===== src/rtl/frame_scheduler_pkg.sv =====
// Shared game package: scheduler FSM states, 640x480 VGA timing constants and update stage indices.
package frame_scheduler_pkg;

  typedef enum logic [1:0] {
    IDLE = 2'd0,
    REQ  = 2'd1,
    GAP  = 2'd2
  } sched_state_e;

  // 640x480 @ 60 Hz timing, shared with the VGA timing generator
  localparam int unsigned H_ACTIVE     = 640;
  localparam int unsigned V_ACTIVE_ROW = 480;
  localparam int unsigned H_TOTAL      = 800;
  localparam int unsigned V_TOTAL      = 525;
  localparam int unsigned H_FP_START   = 640;
  localparam int unsigned H_SYNC_START = 656;
  localparam int unsigned H_BP_START   = 752;
  localparam int unsigned V_FP_START   = 480;
  localparam int unsigned V_SYNC_START = 490;
  localparam int unsigned V_BP_START   = 492;

  localparam int unsigned STG_INPUT  = 0;
  localparam int unsigned STG_PADDLE = 1;
  localparam int unsigned STG_BALL   = 2;
  localparam int unsigned STG_BRICKS = 3;

endpackage


===== src/rtl/frame_event_decode.sv =====
// Decodes blanking-start and active-video-start events from the timing generator's pixel counters.
module frame_event_decode
  import frame_scheduler_pkg::*;
#(
  parameter int unsigned V_ACTIVE = V_FP_START
) (
  input  logic [9:0] x_count,
  input  logic [9:0] y_count,
  output logic       vb_start_c,
  output logic       av_start_c
);

  assign vb_start_c = (x_count == 10'd0) && (y_count == 10'(V_ACTIVE));
  assign av_start_c = (x_count == 10'd0) && (y_count == 10'd0);

endmodule


===== src/rtl/frame_scheduler.sv =====
// Runs the per-frame update stages in order during vertical blanking using a one-hot req/ack handshake.
module frame_scheduler
  import frame_scheduler_pkg::*;
#(
  parameter int unsigned NUM_STAGES = 4,
  parameter int unsigned V_ACTIVE   = V_FP_START,
  parameter int unsigned TIMEOUT    = 4096,
  parameter int unsigned FC_W       = 16
) (
  input  logic                  VGA_clk,
  input  logic                  reset,
  input  logic [9:0]            xCount,
  input  logic [9:0]            yCount,
  input  logic [NUM_STAGES-1:0] stageAck,
  output logic [NUM_STAGES-1:0] stageReq,
  output logic                  busy,
  output logic                  frameStart,
  output logic [FC_W-1:0]       frameCount,
  output logic                  timeoutErr,
  output logic                  overrun
);

  localparam int unsigned STG_W = (NUM_STAGES > 1) ? $clog2(NUM_STAGES) : 1;
  localparam int unsigned TMR_W = (TIMEOUT > 1) ? $clog2(TIMEOUT) : 1;
  localparam logic [STG_W-1:0] LAST_STG = STG_W'(NUM_STAGES - 1);
  localparam logic [TMR_W-1:0] TMR_MAX  = TMR_W'(TIMEOUT - 1);

  sched_state_e          state_q, state_d;
  logic [STG_W-1:0]      stage_q, stage_d;
  logic [TMR_W-1:0]      tmr_q, tmr_d;
  logic [NUM_STAGES-1:0] stage_req_q, stage_req_d;
  logic                  busy_q, busy_d;
  logic                  frame_start_q, frame_start_d;
  logic [FC_W-1:0]       frame_count_q, frame_count_d;
  logic                  timeout_err_q, timeout_err_d;
  logic                  overrun_q, overrun_d;

  logic vb_start_c;
  logic av_start_c;
  logic ack_c;
  logic last_c;

  frame_event_decode #(
    .V_ACTIVE(V_ACTIVE)
  ) u_decode (
    .x_count   (xCount),
    .y_count   (yCount),
    .vb_start_c(vb_start_c),
    .av_start_c(av_start_c)
  );

  assign ack_c  = stageAck[stage_q];
  assign last_c = (stage_q == LAST_STG);

  // Next state; a last-stage ack beats avStart, otherwise avStart beats ack and timeout
  always_comb begin
    state_d       = state_q;
    stage_d       = stage_q;
    tmr_d         = tmr_q;
    timeout_err_d = 1'b0;
    overrun_d     = 1'b0;
    frame_start_d = vb_start_c;
    frame_count_d = vb_start_c ? frame_count_q + FC_W'(1) : frame_count_q;

    unique case (state_q)
      IDLE: begin
        if (vb_start_c) begin
          state_d = REQ;
          stage_d = '0;
          tmr_d   = '0;
        end
      end
      REQ: begin
        if (ack_c && last_c) begin
          state_d = GAP;
        end else if (av_start_c) begin
          state_d   = IDLE;
          stage_d   = '0;
          overrun_d = 1'b1;
        end else if (ack_c) begin
          state_d = GAP;
        end else if (tmr_q == TMR_MAX) begin
          state_d       = GAP;
          timeout_err_d = 1'b1;
        end else begin
          tmr_d = tmr_q + TMR_W'(1);
        end
      end
      GAP: begin
        if (av_start_c) begin
          state_d   = IDLE;
          stage_d   = '0;
          overrun_d = 1'b1;
        end else if (last_c) begin
          state_d = IDLE;
          stage_d = '0;
        end else begin
          state_d = REQ;
          stage_d = stage_q + STG_W'(1);
          tmr_d   = '0;
        end
      end
      default: begin
        state_d = IDLE;
        stage_d = '0;
      end
    endcase

    stage_req_d = (state_d == REQ) ? (NUM_STAGES'(1) << stage_d) : '0;
    busy_d      = (state_d != IDLE);
  end

  always_ff @(posedge VGA_clk) begin
    if (reset) begin
      state_q       <= IDLE;
      stage_q       <= '0;
      tmr_q         <= '0;
      stage_req_q   <= '0;
      busy_q        <= 1'b0;
      frame_start_q <= 1'b0;
      frame_count_q <= '0;
      timeout_err_q <= 1'b0;
      overrun_q     <= 1'b0;
    end else begin
      state_q       <= state_d;
      stage_q       <= stage_d;
      tmr_q         <= tmr_d;
      stage_req_q   <= stage_req_d;
      busy_q        <= busy_d;
      frame_start_q <= frame_start_d;
      frame_count_q <= frame_count_d;
      timeout_err_q <= timeout_err_d;
      overrun_q     <= overrun_d;
    end
  end

  assign stageReq   = stage_req_q;
  assign busy       = busy_q;
  assign frameStart = frame_start_q;
  assign frameCount = frame_count_q;
  assign timeoutErr = timeout_err_q;
  assign overrun    = overrun_q;

endmodule

===== config.mk =====
export PLATFORM = asap7
export DESIGN_NAME = frame_scheduler
export DESIGN_NICKNAME = d
export VERILOG_FILES = /design/src/rtl/frame_scheduler_pkg.sv /design/src/rtl/frame_event_decode.sv /design/src/rtl/frame_scheduler.sv
export SDC_FILE = /design/constraint.sdc
export NUM_CORES = 1
export LEC_CHECK = 0
export CAP_MARGIN = 20
export CORE_MARGIN = 1
export CORE_UTILIZATION = 62
export CORNER = BC
export CTS_CLUSTER_SIZE = 28
export DETAILED_ROUTE_END_ITERATION = 8
export DONT_BUFFER_PORTS = 1
export PLACE_DENSITY_LB_ADDON = 0.1
export SYNTH_ARGS = -nofsm -noshare
export SYNTH_HDL_FRONTEND = slang
export SYNTH_HIERARCHICAL = 1
export SYNTH_MINIMUM_KEEP_SIZE = 0
export SYNTH_SLANG_ARGS = --single-unit

===== constraint.sdc =====
# times in ps, capacitances in fF
create_clock -name VGA_clk -period 370 [get_ports VGA_clk]
set_input_delay 111 -clock VGA_clk [delete_from_list [all_inputs] [get_ports VGA_clk]]
set_output_delay 111 -clock VGA_clk [all_outputs]
set_load 1 [all_outputs]

==> metrics.sh <==
RUN_STATUS='complete, no violations'
DRT-INITIAL-DRC-COUNT=29
RR_STARTPOINT='tmr_q[0]'
DPL.HPWL_UM=397
FINALWORSTPATHREQUIREDPERIOD_PS=300
CLKSINKCOUNT=40
SYNTH_CELL_TYPES=33
SWITCHING_FRACTION_OF_TOTAL_POWER=0.255
CRIT_ARRIVAL_PS=331
CP_DATA_REQUIRED_TIME_PS=401
POWER.TOTAL_mW=0.258
FINALCLOCKSKEW_PS=3.93
DIE_AREA_UM2=79.2
WORSTSETUPENDPOINTTYPE='register'
VIA_COUNT_OF_THE_FIRST_GLOBAL_ROUTING_PASS=1956
FLOORPLAN.INITIALDENSITY=0.638
BOUNDARYPINS=50
SYN-INSTANCE-COUNT=238
YOSYS_SYNTHESIS_WARNING_COUNT=33
POWER_DENSITY_nW_PER_UM2=8360
CELL_INTERNAL_PWR_mW=0.192
FINAL_CELL_AREA_UM2=30.8
RSZ0062_AT_GRT='no'
REPORT.FINAL.SLEW_VIOL_COUNT=0
TIMING.MAX_CAP.VIOLATIONS=0
NET-SWITCHING-POWER_mW=0.0657
FIN_NETS=263
FIN_SETUP_TNS_PS=0
HOLDBUFCOUNTCTS=0
HOLD_PATH.STARTPOINT='tmr_q[10]'
PATH_BUF_INV=1
SYNTH_TOP_AREA_SHARE=0.395
P_LEAK_nW=19.0
MIN-DELAY-PATH-CLASS='register to register'
TIMING.CRITICAL_PATH.SLOWEST_STAGE_CELL='OR4x1'
FMAXACHIEVABLE_MHz=3330
TRITONCTS='built'
CRITPATHTOPFAMILY='simple AND/OR/NAND/NOR gates'
CORE_AREA_UM2=46.3
CTS-ROOT-TO-SINK-BUFFERS=2
GRT_OVERFLOW_TOTAL=0
WORST_SETUP_PATH_TYPE='primary input to register'
ANTENNADIODECOUNT=0
SETUP_REPAIR_BUFS_AFTER_CTS=0
SYNTHESIS.AREA_PER_INSTANCE_UM2=0.124
CPPEAKSTAGEDELAY_PS=41
GRT_UTIL_ALL_LAYERS=0.0833
PLACE_AREA_UM2=30.2
SYNTHDOMINANTAREACELLTYPE='DFFHQNx1'
MAPPEDNETLISTAREA_UM2=29.5
CLK_LATENCY_PS=41
DR.PASS1.ITERS=4
MAX_SLEW_MARGIN=0.623
PWR-SHARE-SEQ=0.646
IR_DROP_mV=1.99
CP_COMMON_CELL='OR4x1'
VIA_PER_INST=6.94
CRIT_PATH_START='xCount[1]'
CRITICAL_PATH.CELL_CHAIN='OR4x1, NOR2x1, AND3x1, INVx1, OR5x1, OR4x1, OR4x1, OAI21x1, AND3x1'
PART_OF_THE_TOTAL_POWER_DISSIPATED_IN_THE_CLOCK_NETWORK=0.317
ROWS=25
HOLDWS_PS=38.8
PORT-BUFFER-COUNT=0
DIE_W_UM=8.90
CLOCK_TREE.HTREE_LEVEL_COUNT=2
CTS-RESIZED-GATES=0
DIE_Y_UM=8.90
GLOBALPLACE.CONGESTION=0.556
MIN_PERIOD_OVER_PERIOD=0.811
CTS_MADE_BUFFERS=5
WIRE_LENGTH_OF_THE_FIRST_GLOBAL_ROUTING_PASS_UM=832
POSTROUTEANTENNANETS=0
FINAL_HOLD_VIO_COUNT=0
START_KIND='primary input'
PRE_CTS_WS_PS=24.3
YS_FF_LATCH=40
CTS.ROOT.BUFFER_CELL='BUFx2'
CLK_PIN_SLEW_PS=30
LAYOUT-DRIVE-GT1-SHARE=0.248
PIN_COUNT_OF_THE_BIGGEST_NET_ENTERING_GLOBAL_ROUTING=24
SYNTH.TOP_CELLS.BY_AREA='DFFHQNx1 40%, AND3x1 6.8%, INVx1 6.2%'
MAX_SLEW.WORST_PIN.SLEW_PS=121
REMAINING_DRC_ERRORS=0
ROUTED_WIRE_LENGTH_PER_INSTANCE_UM=1.77
FINALSETUPVIOLCOUNT=0
YS_SEQ_AREA_FRAC=0.395
SYN-NUM-NETS=264
CRIT_PATH_MAX_FANOUT=5
AREA_DELTA_SYNTH_FINAL_PCT=4.40
COMBINATIONALPOWERSHARE=0.037
ROUTED-VIA-COUNT=2000
WL_UM=509
FINALWORSTSETUPSLACK_PS=70.0
==> cell usage after synthesis (all sizes together) <==
master / n
AO32: 1
OR5: 5
AO22: 1
OR4: 12
AND3: 23
XOR2: 1
AO21: 9
OA211: 4
OR2: 7
AOI21: 2
AND2: 14
AO221: 2
AOI22: 1
OAI22: 2
AND4: 1
BUF: 9
DFFHQN: 40
OAI21: 15
NOR2: 9
AOI211: 2
XNOR2: 6
NAND2: 9
INV: 43
OR3: 9
OA21: 11
==> state kept, by name, indices dropped and copies added (netlist names) <==
| register | cells |
|---|---|
| busy | 1 |
| frameCount | 16 |
| frameStart | 1 |
| overrun | 1 |
| stageReq | 4 |
| stage_q | 2 |
| state_q | 2 |
| timeoutErr | 1 |
| tmr_q | 12 |
==> cells by family (layout without fill, tap and decap cells) <==
family	count (synthesis)	after routing	synth area share
buffers and inverters	52	52	0.0923
xor gates and xnor gates	7	7	0.0380
DFF	40	40	0.395
AOI/OAI and AO/OA	50	50	0.193
and+or+nand+nor	89	89	0.281
==> worst paths after layout <==
check / endpoint / slack (ps) / cells after the start
setup / recovery: frameCount[15] / 70 / 9
hold / removal: tmr_q[10] / 39 / 1
setup reg to reg: tmr_q[7] / 121 / 6
hold reg to reg: tmr_q[10] / 39 / 1
==> area by class of cell <==
type                            instances  area [µm²]
Clock buffer                            5       0.365
Clock inverter                          3       0.219
Fill cell                             257        15.5
Inverter                               43        1.90
Multi-Input combinational cell        146        15.1
Sequential cell                        40        11.7
Tap cell                               50        1.46
Timing Repair Buffer                    1      0.0875
==> power by group through the flow <==
| stage | clock network [mW] | registers [mW] | logic [mW] |
|---|---|---|---|
| floorplan | 0 | 0.173 | 0.00965 |
| global placement | 0 | 0.173 | 0.00925 |
| detailed placement | 0 | 0.173 | 0.00955 |
| CTS | 0.0826 | 0.167 | 0.00956 |
| global route | 0.0871 | 0.167 | 0.0100 |
| finish | 0.0815 | 0.167 | 0.00956 |
==> per-stage QoR <==
step | cells | utilization
5_1_grt | 288 | 0.666
3_5_place_dp | 280 | 0.653
3_3_place_gp | 280 | 0.653
6_report | 288 | 0.666
2_1_floorplan | 238 | -
4_1_cts | 288 | 0.666
==> worst register-to-register path: stages, from the launching register on <==
cell      delay, ps
DFFHQNx1         54
OR3x2            39
OR4x2            42
OR2x2            24
AO221x1          44
OA21x2           26
OAI22x1           9
==> placed cells by master (no fill, tap or decap), drive strengths merged <==
| master | instances |
|---|---|
| AOI211 | 2 |
| NAND2 | 9 |
| NOR2 | 9 |
| AO32 | 1 |
| OR2 | 7 |
| OR5 | 5 |
| OR4 | 12 |
| AO22 | 1 |
| AO221 | 2 |
| XNOR2 | 6 |
| AOI21 | 2 |
| XOR2 | 1 |
| DFFHQN | 40 |
| OA211 | 4 |
| AO21 | 9 |
| INV | 46 |
| AND3 | 23 |
| OAI21 | 15 |
| AND4 | 1 |
| AND2 | 14 |
| OR3 | 9 |
| OA21 | 11 |
| OAI22 | 2 |
| BUF | 6 |
| AOI22 | 1 |
==> per-layer routing <==
layer / part of all wire / global-route usage / vias up / wire [µm]
M1: - / - / 798 / -
M2: 0.37 / 0.156 / 1069 / 188
M3: 0.49 / 0.169 / 104 / 247
M4: 0.11 / 0.0502 / 29 / 54
M5: 0.037 / 0.0310 / 0 / 19
M6: 0 / 0 / 0 / 0
M7: 0 / 0 / - / 0
Power figures use the tool's default switching activity.
